`config.mk`:
```
export PLATFORM = asap7
export DESIGN_NAME = usr_seq_ctrl
export DESIGN_NICKNAME = d
export VERILOG_FILES = /design/src/rtl/usr_pkg.sv /design/src/rtl/usr_seq_ctrl.sv
export SDC_FILE = /design/constraint.sdc
export NUM_CORES = 1
export LEC_CHECK = 0
export ABC_AREA = 1
export BUFFER_PORTS_ARGS = -buffer_cell BUFx2_ASAP7_75t_R
export CORE_MARGIN = 1
export CORE_UTILIZATION = 52
export CORNER = WC
export CTS_CLUSTER_SIZE = 8
export DETAILED_ROUTE_END_ITERATION = 8
export HOLD_SLACK_MARGIN = 2.0
export PLACE_DENSITY = 0.87
export SLEW_MARGIN = 10
export SYNTH_ARGS = -nofsm -noshare
export SYNTH_HDL_FRONTEND = slang
export SYNTH_SLANG_ARGS = --single-unit
```
`constraint.sdc`:
```
# times in ps, capacitances in fF
create_clock -name clk -period 630 [get_ports clk]
set_input_delay 94.5 -clock clk [delete_from_list [all_inputs] [get_ports clk]]
set_output_delay 94.5 -clock clk [all_outputs]
set_load 3 [all_outputs]
```
`src/rtl/usr_pkg.sv`:
```
`default_nettype none
// ============================================================================
//  Module      : usr_pkg
//  Description : Shared types and default sizes for the universal shift
//                register command sequencer (usr_seq_ctrl).
//                - usr_mode_e   : encoding of the usr {s1,s0} mode pins
//                - usr_op_e     : command opcodes accepted on cmd_op
//                - usr_fill_e   : serial fill policy selected by cmd_fill
//                - ctrl_state_e : sequencer FSM states
//  Revision    : 1.0 - initial release
// ============================================================================
package usr_pkg;

    // Default datapath width and shift-count field width.
    localparam int unsigned c_DEF_WIDTH = 4;
    localparam int unsigned c_DEF_CNT_W = 3;

    // Mode select applied to the usr as {s1,s0}.
    typedef enum logic [1:0] {
        HOLD = 2'b00,
        SHR  = 2'b01,
        SHL  = 2'b10,
        LOAD = 2'b11
    } usr_mode_e;

    // Command opcodes.
    typedef enum logic [1:0] {
        OP_LOAD = 2'b00,
        OP_SHR  = 2'b01,
        OP_SHL  = 2'b10,
        OP_LDSH = 2'b11
    } usr_op_e;

    // Serial fill policy. FILL_RSVD behaves exactly like FILL_ZERO.
    typedef enum logic [1:0] {
        FILL_ZERO = 2'b00,
        FILL_ONE  = 2'b01,
        FILL_ROT  = 2'b10,
        FILL_RSVD = 2'b11
    } usr_fill_e;

    // Sequencer states.
    typedef enum logic [1:0] {
        IDLE  = 2'b00,
        LOADS = 2'b01,
        SHIFT = 2'b10,
        DONE  = 2'b11
    } ctrl_state_e;

    // Shift direction used for an opcode while in SHIFT.
    // LDSH always shifts right after its load cycle.
    function automatic usr_mode_e shift_mode(input usr_op_e op);
        return (op == OP_SHL) ? SHL : SHR;
    endfunction

    // True for opcodes that start with a parallel load cycle.
    function automatic logic op_has_load(input usr_op_e op);
        return (op == OP_LOAD) || (op == OP_LDSH);
    endfunction

endpackage : usr_pkg
`default_nettype wire

```
`src/rtl/usr_seq_ctrl.sv`:
```
`default_nettype none
// ============================================================================
//  Module      : usr_seq_ctrl
//  Description : Command sequencer for a universal shift register (usr).
//                Accepts LOAD / SHR / SHL / LDSH commands over a valid/ready
//                handshake, drives the usr control pins cycle by cycle,
//                counts shift steps and returns the final usr contents as a
//                response held until accepted.
//
//  Ports
//    clk        in   clock, shared with the usr
//    rst_n      in   asynchronous active-low reset
//    cmd_valid  in   command offered
//    cmd_ready  out  sequencer idle, command taken on valid & ready
//    cmd_op     in   00 LOAD, 01 SHR, 10 SHL, 11 LDSH
//    cmd_fill   in   00 zero, 01 one, 10 rotate, 11 reserved (zero)
//    cmd_cnt    in   number of shift steps
//    cmd_data   in   parallel load value
//    rsp_valid  out  result available
//    rsp_ready  in   result consumed on valid & ready
//    rsp_data   out  usr contents at completion
//    busy       out  high whenever not IDLE
//    usr_s1/s0  out  usr mode select (00 hold, 01 SHR, 10 SHL, 11 load)
//    usr_pin    out  usr parallel input
//    usr_sin    out  usr serial input
//    usr_q      in   usr parallel output
//
//  Revision    : 1.0 - initial release
// ============================================================================
module usr_seq_ctrl
    import usr_pkg::*;
#(
    parameter int unsigned WIDTH = c_DEF_WIDTH,
    parameter int unsigned CNT_W = c_DEF_CNT_W
) (
    input  logic             clk,
    input  logic             rst_n,

    input  logic             cmd_valid,
    output logic             cmd_ready,
    input  logic [1:0]       cmd_op,
    input  logic [1:0]       cmd_fill,
    input  logic [CNT_W-1:0] cmd_cnt,
    input  logic [WIDTH-1:0] cmd_data,

    output logic             rsp_valid,
    input  logic             rsp_ready,
    output logic [WIDTH-1:0] rsp_data,

    output logic             busy,

    output logic             usr_s1,
    output logic             usr_s0,
    output logic [WIDTH-1:0] usr_pin,
    output logic             usr_sin,
    input  logic [WIDTH-1:0] usr_q
);

    // ------------------------------------------------------------------
    // State and latched command
    // ------------------------------------------------------------------
    ctrl_state_e      state_q,    state_d;
    usr_op_e          op_q,       op_d;
    usr_fill_e        fill_q,     fill_d;
    logic [CNT_W-1:0] cnt_q,      cnt_d;
    logic [WIDTH-1:0] data_q,     data_d;

    // Response capture. The last shift lands on the same edge that enters
    // DONE, so the final usr value is only visible during the first DONE
    // cycle. rsp_data is passed through from usr_q in that cycle and the
    // register takes over from the second DONE cycle onwards.
    logic [WIDTH-1:0] rsp_data_q, rsp_data_d;
    logic             rsp_held_q, rsp_held_d;

    logic             w_cmd_acc;
    usr_mode_e        w_mode;

    assign w_cmd_acc = cmd_valid && (state_q == IDLE);

    // ------------------------------------------------------------------
    // Next-state logic
    // ------------------------------------------------------------------
    always_comb begin
        state_d = state_q;
        op_d    = op_q;
        fill_d  = fill_q;
        cnt_d   = cnt_q;
        data_d  = data_q;

        case (state_q)
            IDLE: begin
                if (w_cmd_acc) begin
                    op_d   = usr_op_e'(cmd_op);
                    fill_d = usr_fill_e'(cmd_fill);
                    cnt_d  = cmd_cnt;
                    data_d = cmd_data;
                    if (op_has_load(usr_op_e'(cmd_op))) begin
                        state_d = LOADS;
                    end else if (cmd_cnt != '0) begin
                        state_d = SHIFT;
                    end else begin
                        state_d = DONE;
                    end
                end
            end

            LOADS: begin
                // A plain LOAD ignores its count field.
                if ((op_q == OP_LDSH) && (cnt_q != '0)) begin
                    state_d = SHIFT;
                end else begin
                    state_d = DONE;
                end
            end

            SHIFT: begin
                // cnt_q holds the number of shift cycles still to run,
                // including the current one.
                cnt_d = cnt_q - CNT_W'(1);
                if (cnt_q == CNT_W'(1)) begin
                    state_d = DONE;
                end
            end

            DONE: begin
                if (rsp_ready) begin
                    state_d = IDLE;
                end
            end

            default: begin
                state_d = IDLE;
            end
        endcase
    end

    // ------------------------------------------------------------------
    // Response capture
    // ------------------------------------------------------------------
    always_comb begin
        rsp_data_d = rsp_data_q;
        rsp_held_d = 1'b0;
        if (state_q == DONE) begin
            rsp_held_d = 1'b1;
            if (!rsp_held_q) begin
                rsp_data_d = usr_q;
            end
        end
    end

    // ------------------------------------------------------------------
    // Registers
    // ------------------------------------------------------------------
    always_ff @(posedge clk or negedge rst_n) begin
        if (!rst_n) begin
            state_q    <= IDLE;
            op_q       <= OP_LOAD;
            fill_q     <= FILL_ZERO;
            cnt_q      <= '0;
            data_q     <= '0;
            rsp_data_q <= '0;
            rsp_held_q <= 1'b0;
        end else begin
            state_q    <= state_d;
            op_q       <= op_d;
            fill_q     <= fill_d;
            cnt_q      <= cnt_d;
            data_q     <= data_d;
            rsp_data_q <= rsp_data_d;
            rsp_held_q <= rsp_held_d;
        end
    end

    // ------------------------------------------------------------------
    // usr control decode. Mode and parallel input depend on registered
    // state only; the serial input additionally follows usr_q so that
    // rotate fill tracks the live register contents.
    // ------------------------------------------------------------------
    always_comb begin
        w_mode  = HOLD;
        usr_pin = '0;
        usr_sin = 1'b0;

        case (state_q)
            LOADS: begin
                w_mode  = LOAD;
                usr_pin = data_q;
            end

            SHIFT: begin
                w_mode = shift_mode(op_q);
                case (fill_q)
                    FILL_ONE: usr_sin = 1'b1;
                    // Rotate feeds back the bit that is about to fall out.
                    FILL_ROT: usr_sin = (op_q == OP_SHL) ? usr_q[WIDTH-1] : usr_q[0];
                    default:  usr_sin = 1'b0;
                endcase
            end

            default: begin
                w_mode = HOLD;
            end
        endcase
    end

    assign {usr_s1, usr_s0} = w_mode;

    // ------------------------------------------------------------------
    // Handshake and status
    // ------------------------------------------------------------------
    assign cmd_ready = (state_q == IDLE);
    assign rsp_valid = (state_q == DONE);
    assign busy      = (state_q != IDLE);
    assign rsp_data  = ((state_q == DONE) && !rsp_held_q) ? usr_q : rsp_data_q;

endmodule : usr_seq_ctrl
`default_nettype wire
```
==> results of run 1 <==
-- worst reg2reg max path: cells and delay by family (launching register included) --
kind	cells	stage delay [ps]
DFF	1	162
buffers and inverters	2	59
and+or+nand+nor	2	85
AOI/OAI and AO/OA	2	51
-- worst min-delay path by stage --
| stage | from | end | slack [ps] | cells after the start |
|---|---|---|---|---|
| final | rst_n | state_q[0] | 35 | 1 |
| after global routing | rst_n | state_q[1] | 35 | 1 |
| after CTS | rst_n | cnt_q[0] | 36 | 1 |
| after detailed placement | data_q[3] | data_q[3] | 103 | 2 |
| after global placement | data_q[1] | data_q[1] | 102 | 2 |
| after floorplan | rst_n | cnt_q[0] | 66 | 0 |
-- where the power goes --
group / switching (uW) / total, uW / internal (uW)
clock: 8.13 / 16.1 / 8.00
sequential: 12.5 / 57.3 / 44.8
combinational: 62.6 / 110 / 47.2
total: 83.2 / 183 / 100
-- routing by layer --
layer / up-vias / track usage, % / wire (microns)
M1: 459 / - / -
M5: 0 / 2.67 / 15
M3: 76 / 13.3 / 148
M4: 17 / 2.26 / 35
M2: 642 / 14.0 / 101
M6: 0 / 0 / 0
M7: - / 0 / 0
-- registers in the layout (all words and copies together), names as in the netlist --
name        flops
rsp_held_q      1
op_q            2
cnt_q           3
state_q         2
data_q          4
fill_q          2
rsp_data_q      4
-- cells by family (layout without fill, tap and decap cells) --
kind of cell / count (synthesis) / count (layout) / share of synthesized area (%)
buffers and inverters: 24 / 56 / 11.7
AOI/OAI and AO/OA: 35 / 35 / 21.9
and+or+nand+nor: 38 / 38 / 22.4
DFF: 18 / 18 / 40.9
other: 1 / 18 / 0.262
xor gates and xnor gates: 3 / 3 / 2.88
-- synth_stat cells --
cell type / n
BUFx12f: 3
INVx8: 1
NAND2x1: 9
NOR2x1: 10
INVx3: 1
OA21x2: 4
XOR2x2: 1
INVx1: 14
XNOR2x2: 2
AND3x1: 11
TIEHIx1: 1
NAND2x2: 3
AO21x1: 17
BUFx2: 1
AOI21x1: 4
AOI211x1: 2
AND2x2: 1
INVx2: 3
DFFASRHQNx1: 18
AND2x4: 2
OAI21x1: 8
NOR2x2: 2
INVx4: 1
-- area by class of cell --
| cell class | count | area share (%) |
|---|---|---|
| Multi-Input combinational cell | 76 | 38.4 |
| Sequential cell | 18 | 33.4 |
| Timing Repair Buffer | 32 | 11.4 |
| Tap cell | 40 | 5.70 |
| Inverter | 20 | 5.35 |
| Tie cell | 18 | 3.85 |
| Clock buffer | 4 | 1.92 |
-- cells in the final DEF, fill, tap and decap left out, drive strengths merged --
master,count
BUF,36
INV,20
DFFASRHQN,18
TIEHI,18
AO21,17
NOR2,12
NAND2,12
AND3,11
OAI21,8
OA21,4
AOI21,4
AND2,3
AOI211,2
XNOR2,2
XOR2,1
-- per-stage QoR --
step	util [%]	power, uW	cell area, sq um	setup WS [ps]
after detailed placement	66.2	168	20.1	184
after global routing	67.5	191	20.5	84.0
after floorplan	-	157	17.4	252
final	67.5	183	20.5	102
after CTS	67.5	184	20.5	101
after global placement	66.2	166	20.1	196
==> results.toml, run 1 <==
[run_status]
status = "finished, final reports clean"

[cells_and_area]
instances_no_fill = 208
drive_gt1_share_pct = 33.9
syn2layout_area_growth_pct = 22.6
multi_input_area_sq_um = 7.86
num_antenna_cells = 0
nNetsFinal = 188
ff_latch_area_sq_um = 6.82
n_fill_cell = 152

[placement]
dp_cells = 204
place_hpwl_microns = 241
gp_congestion = 0.482
io_buffers = 32

[worst_setup_path]
timing.rr.end = "state_q[1]"
worstSetupPathType = "flop to output port"
rrSetupSlack_ps = 250
crit_start = "state_q[0]"
path_delay_family = "flip-flops"
cp_slowest_cell = "DFFASRHQNx1"
max_stage_delay_ps = 165
crit_chain = "NOR2x2 > AND2x4 > NOR2x1 > AO21x1 > BUFx2"
rr_worst_depth = 6
crit_end = "rsp_data[3]"
critPathMaxFanout = 8
cp-start-kind = "flop"
crit_buf_inv = 1
required_ps = 536
arrival_ps = 434
r2r_start = "state_q[1]"
end_kind = "output port"
cp.depth = 5

[drt]
viasPerCell = 5.74
num_vias = 1194
post_drt_wl_per_cell_microns = 1.45
postRouteAntennaNets = 0
drc = 0
dr.pass1.iters = 2
drtIter0Drc = 32
wl_microns = 301

[sta]
period_minus_slack_ps = 528
fin_crit_sh_pct = 83.9
slew_violations = 0
finalSetupViolCount = 0
finalHoldViolations = 0
clock_skew_ps = 5.21
fmax_mhz = 1890
holdWs_ps = 34.9
tns_ps = 0
tightest_slew_ps = 171
max_slew_margin_pct = 46.5
rsz0062_at_grt = "no"

[synth]
yosys-top-cells-area = "DFFASRHQNx1 (41%), AO21x1 (8.9%), AND3x1 (5.8%), OAI21x1 (5.6%), NOR2x1 (5.2%)"
avgSynthCellArea_sq_um = 0.140
ys_seq_elements = 18
syn_area_sq_um = 16.7
synth_top_area_share_pct = 40.9
synth_top_cell_by_area = "DFFASRHQNx1"
yosysWarnings = 1
yosys.cell_types.count = 23
synthCells = 119
yosysSeqAreaShare_pct = 40.9

[cts]
cts_setup_buffers = 0
numCtsBuffers = 3
htree_levels = 1
clk_pin_slew_ps = 48
cts_tree = "built"
clk_path_buf_depth = 2
clock_latency_ps = 66
cts_resized = 0
root_buffer = "BUFx2"
cts_hold_buf = 0
cts.sinks = 18

[floorplan]
rows = 20
ios = 33
coreArea_sq_um = 30.3
die-area_sq_um = 58.7
die_width_microns = 7.66
die_h_microns = 7.66
start_util_pct = 55.0

[grt]
grt_pass1_vias = 1170
grt_overflow = 0
grt_max_degree = 19
grt_pass1_wl_microns = 503
grt_usage_pct = 6.60

[flow_run]
drv_cap = 0

[pwr]
power_density_mw_per_mm2 = 8970
p_leak_uw = 0.185
peakVddDrop_v = 0.00483

[worst_hold_path]
min_path_type = "input pin to async pin"
No activity file was read; power rests on OpenSTA's default activity.
==> inputs of run 2 (changes only) <==
--- a/config.mk
+++ b/config.mk
@@ -8,12 +8,12 @@
 export ABC_AREA = 1
 export BUFFER_PORTS_ARGS = -buffer_cell BUFx2_ASAP7_75t_R
 export CORE_MARGIN = 1
-export CORE_UTILIZATION = 52
+export CORE_UTILIZATION = 48
 export CORNER = WC
 export CTS_CLUSTER_SIZE = 8
 export DETAILED_ROUTE_END_ITERATION = 8
 export HOLD_SLACK_MARGIN = 2.0
-export PLACE_DENSITY = 0.87
+export PLACE_DENSITY = 0.85
 export SLEW_MARGIN = 10
 export SYNTH_ARGS = -nofsm -noshare
 export SYNTH_HDL_FRONTEND = slang
==> constraint.sdc (replaced) <==
# times in ps, capacitances in fF
create_clock -name clk -period 430 [get_ports clk]
set_input_delay 64.5 -clock clk [delete_from_list [all_inputs] [get_ports clk]]
set_output_delay 64.5 -clock clk [all_outputs]
set_load 3 [all_outputs]
==> run 2 against run 1 <==
Against the previous run:
- die area rose by 6.1%
- clock power grew 50%
- utilization down 0.56 points
- via count is 7.0% higher
- register-to-register slack worse by 180 ps
- sequential power grew 34%
- combinational power up 79%
- critical path type unchanged
- largest cell class unchanged
- largest power group unchanged
==> results.toml, run 2 (same netlist as run 1, synthesis figures left out) <==
[cts]
numCtsBuffers = 3
clk_pin_slew_ps = 51
clk_path_buf_depth = 2
clock_latency_ps = 69
cts_tree = "built"
root_buffer = "BUFx2"
htree_levels = 1
cts.sinks = 18

[worst_hold_path]
whs_path_depth = 2
min_path_type = "input pin to flop"
min_from = "cmd_fill[0]"

[worst_setup_path]
critPathMaxFanout = 8
r2r_start = "state_q[0]"
end_kind = "output port"
worstSetupPathType = "flop to output port"
max_stage_delay_ps = 101
cp_slowest_cell = "DFFASRHQNx1"
cp-start-kind = "flop"
crit_chain = "BUFx6f > NOR2x2 > AND2x4 > NOR2x1 > AO21x1 > BUFx3"
arrival_ps = 360
rr_worst_depth = 6
required_ps = 366
crit_start = "state_q[0]"

[grt]
grt_usage_pct = 6.79
grt_max_degree = 19
grt_pass1_wl_microns = 514
grt_pass1_vias = 1189
grt_overflow = 0

[drt]
m2_length_microns = 114
dr.pass1.iters = 2
postRouteAntennaNets = 0
viasPerCell = 5.63
drc = 0
wl_microns = 318
dr_wl_m4_microns = 35
drtIter0Drc = 20
wl_m3_microns = 151
num_vias = 1277
post_drt_wl_per_cell_microns = 1.40

[sta]
fin_ws_ps = 5.05
max_slew_margin_pct = 61.5
finalHoldViolations = 0
fmax_mhz = 2350
tightest_slew_ps = 123
clock_skew_ps = 6.59
period_minus_slack_ps = 425
finalSetupViolCount = 0
slew_violations = 0
rsz0062_at_grt = "yes"
fin_crit_sh_pct = 98.8

[placement]
post-place-ws_ps = 41.2
gp_congestion = 0.495
io_buffers = 32
dp_cells = 208
place_hpwl_microns = 247

[cells_and_area]
ff_latch_area_sq_um = 6.82
num_antenna_cells = 0
n_fill_cell = 162
layout_commonest_cell = "BUFx2"
layout_common_cells = "BUFx2 (44), DFFASRHQNx1 (18), TIEHIx1 (18)"
largestRegisters = "data_q (4), rsp_data_q (4), cnt_q (3)"
syn2layout_area_growth_pct = 32.6
drive_gt1_share_pct = 41.1
multi_input_area_sq_um = 7.92
instances_no_fill = 227
nNetsFinal = 205

[floorplan]
die-area_sq_um = 62.3
start_util_pct = 50.4
ios = 33
die_h_microns = 7.89
rows = 21
coreArea_sq_um = 33.1
die_width_microns = 7.89

[pwr]
peakVddDrop_v = 0.00949
power_density_mw_per_mm2 = 13500
p_leak_uw = 0.212
power_uw = 298

[run_status]
status = "finished, final reports clean"

[flow_run]
drv_cap = 0
[run 2: changes by cell type in the layout (fill, tap and decap cells not counted)]
cell,before,now
BUFx2,35,44
BUFx3,0,5
BUFx6f,0,2
BUFx4f,0,1
INVx1,14,13
INVx4,1,2
NOR2x1,10,9
NOR2x2,2,3
[run 2: per-stage QoR]
step	utilization, %	setup TNS [ps]	area [sq um]	hold WS (ps)
after global placement	61.3	0	20.3	88.7
after floorplan	-	0	17.4	36.3
after global routing	66.9	-21.6	22.1	21.7
after CTS	64.1	0	21.2	3.48
after detailed placement	61.3	0	20.3	89.7
final	66.9	0	22.1	23.3
[run 2: power breakdown]
| group | internal, uW | switching [uW] | total [uW] | leakage [uW] |
|---|---|---|---|---|
| sequential | 65.7 | 11.0 | 76.7 | 0.0416 |
| combinational | 90.3 | 107 | 197 | 0.165 |
| clock | 11.7 | 12.3 | 24.1 | 0.00613 |
| total | 168 | 130 | 298 | 0.212 |
[run 2: layer usage]
layer	up-vias	GRT usage (%)	share of wire, %
M6	0	0	0
M2	670	15.0	36
M1	493	-	-
M3	88	13.2	47
M7	-	0	0
M4	26	2.15	11
M5	0	3.10	5.0
[run 2: area by class of cell]
class,count,share of cell area (%)
inverter,20,5.14
tie,18,3.56
multi-input combinational,76,35.8
tap,42,5.54
sequential,18,30.9
clock buffer,4,1.78
timing repair buffer,49,17.3
[run 2: worst max-delay path, delay by kind of cell (launching register included)]
family,cells,cell delay (ps)
compound gates,1,39
buf+inv,2,75
flops,1,101
simple gates,3,75
[run 2: final timing paths]
path / endpoint / slack, ps
max: rsp_data[3] / 5
min: fill_q[0] / 23
max reg2reg: fill_q[0] / 65
min reg2reg: data_q[0] / 105
max in group asynchronous: data_q[1] / 369
min in group asynchronous: rsp_data_q[2] / 24
[run 2: repair_timing]
| action | CTS | global route |
|---|---|---|
| hold buffers | 0 | 1 |
| gates cloned | 0 | 0 |
| pin swaps | 3 | 0 |
| setup endpoints to repair | 9 | 8 |
| resized for setup | 3 | 8 |
| endpoints found under the hold margin | 0 | 8 |
| setup buffers | 4 | 10 |
==> inputs of run 3 (changes only) <==
--- a/config.mk
+++ b/config.mk
@@ -10,6 +10,7 @@
 export CORE_MARGIN = 1
 export CORE_UTILIZATION = 48
 export CORNER = WC
+export CTS_BUF_LIST = BUFx16f_ASAP7_75t_R
 export CTS_CLUSTER_SIZE = 8
 export DETAILED_ROUTE_END_ITERATION = 8
 export HOLD_SLACK_MARGIN = 2.0
==> run 3 against run 2 <==
Against the previous run:
- register-to-register slack improved by 13 ps
- combinational power fell by 10%
- final area fell by 2.4%
- die area did not move
- global-route usage barely moved
- non-clock buffer count fell by 13
- first-iteration DRC count fell by 10%
- cell count fell by 5.7%
- sequential share of layout area rose by 0.77 points
- setup slack improved by 10 ps
==> results.toml, run 3 (same netlist as run 1, synthesis figures left out) <==
[drt]
m2_length_microns = 113
num_vias = 1255
dr_wl_m4_microns = 36
postRouteAntennaNets = 0
post_drt_wl_per_cell_microns = 1.48
drtIter0Drc = 18
viasPerCell = 5.86
dr.pass1.iters = 2
wl_m3_microns = 151
wl_microns = 316
drc = 0

[sta]
fmax_mhz = 2410
finalSetupViolCount = 0
tns_ps = 0
max_slew_margin_pct = 62.0
finalHoldViolations = 0
rsz0062_at_grt = "no"
clock_skew_ps = 2.64
fin_ws_ps = 15.1
slew_violations = 0
tightest_slew_ps = 122
period_minus_slack_ps = 415
fin_crit_sh_pct = 96.5

[floorplan]
die_width_microns = 7.89
die-area_sq_um = 62.3
ios = 33
die_h_microns = 7.89
rows = 21
start_util_pct = 50.4
coreArea_sq_um = 33.1

[worst_setup_path]
critPathMaxFanout = 6
arrival_ps = 350
required_ps = 366
cp_slowest_cell = "DFFASRHQNx1"
max_stage_delay_ps = 89
cpMostUsedCell = "BUFx2"
crit_chain = "BUFx6f > BUFx2 > INVx2 > NOR2x1 > AO21x1 > BUFx2"
worstSetupPathType = "flop to output port"
crit_buf_inv = 4
end_kind = "output port"
cp-start-kind = "flop"
path_delay_family = "buffers and inverters"

[placement]
io_buffers = 32
post-place-ws_ps = 41.2
place_hpwl_microns = 247
gp_congestion = 0.495

[pwr]
seqPwrFrac_pct = 25.1
peakVddDrop_v = 0.00925
power_density_mw_per_mm2 = 14300
switching_power_uw = 128
clkPwrFrac_pct = 17.5
p_leak_uw = 0.208
netSwitchingFraction_pct = 41.7
combPwrFrac_pct = 57.4
power.internal_uw = 179

[cts]
cts_hold_buf = 0
clk_path_buf_depth = 2
root_buffer = "BUFx16f"
cts.sinks = 18
clk_pin_slew_ps = 15
cts_tree = "built"
numCtsBuffers = 3
htree_levels = 1
clock_latency_ps = 51

[cells_and_area]
layout_common_cells = "BUFx2 (34), DFFASRHQNx1 (18), TIEHIx1 (18)"
largestRegisters = "data_q (4), rsp_data_q (4), cnt_q (3)"
nNetsFinal = 192
drive_gt1_share_pct = 35.5
layout_commonest_cell = "BUFx2"
multi_input_area_sq_um = 7.86
ff_latch_area_sq_um = 6.82
n_fill_cell = 169
syn2layout_area_growth_pct = 29.4
num_antenna_cells = 0

[grt]
grt_pass1_wl_microns = 516
grt_pass1_vias = 1189
grt_max_degree = 19
grt_usage_pct = 6.81
grt_overflow = 0

[flow_run]
drv_cap = 0

[run_status]
status = "finished, final reports clean"

[worst_hold_path]
min_path_type = "input pin to async pin"
-- run 3: cell types whose count changed in the layout (fill, tap and decap cells not counted) --
cell	delta
BUFx2	-10
BUFx4f	-1
NOR2x1	+1
INVx4	-1
BUFx16f	+3
NOR2x2	-1
BUFx8	-1
INVx1	+1
INVx2	+1
BUFx3	-5
-- run 3: repair_timing --
action | CTS | global route
hold endpoints to repair | 0 | 0
setup endpoints to repair | 7 | 0
setup buffers | 2 | 0
gates resized for setup | 0 | 0
-- run 3: final cells by class --
cell class | count | area share (%)
Clock inverter | 1 | 0.270
Sequential cell | 18 | 31.6
Tap cell | 42 | 5.68
Clock buffer | 3 | 4.46
Timing Repair Buffer | 36 | 12.8
Tie cell | 18 | 3.65
Inverter | 20 | 5.07
Multi-Input combinational cell | 76 | 36.4
-- run 3: final timing paths --
check | from | to | slack [ps] | cells past startpoint
worst max-delay path | state_q[1] | usr_s0 | 15 | 6
worst min-delay path | rst_n | rsp_data_q[2] | 33 | 1
worst max register to register | state_q[1] | state_q[1] | 78 | 8
worst min register to register | data_q[2] | data_q[2] | 107 | 2
max in group asynchronous | rst_n | data_q[0] | 371 | 1
min in group clk | cmd_fill[0] | fill_q[0] | 52 | 2
-- run 3: metrics by stage --
stage	std cells	power [uW]	hold slack [ps]	instance area [sq um]	util, %
4_1_cts	214	308	34.0	21.6	65.3
6_report	214	308	33.1	21.6	65.3
2_1_floorplan	136	230	36.3	17.4	-
3_5_place_dp	208	248	89.7	20.3	61.3
5_1_grt	214	318	34.5	21.6	65.3
3_3_place_gp	208	244	88.7	20.3	61.3
-- run 3: power by group through the flow --
stage               clock network [uW]  registers, uW  logic [uW]
CTS                               54.3           77.3         177
global route                      55.4           78.3         184
detailed placement                   0           82.6         166
global placement                     0           82.0         162
finish                            53.9           77.3         177
floorplan                            0           76.8         153
-- run 3: per-layer routing --
metal  GRT usage [%]  share of wire [%]  up-vias
M7                 0                  0        -
M3              13.4                 48       88
M2              14.9                 36      678
M6                 0                  0        0
M4              2.64                 11       22
M1                 -                  -      467
M5              2.67                4.7        0
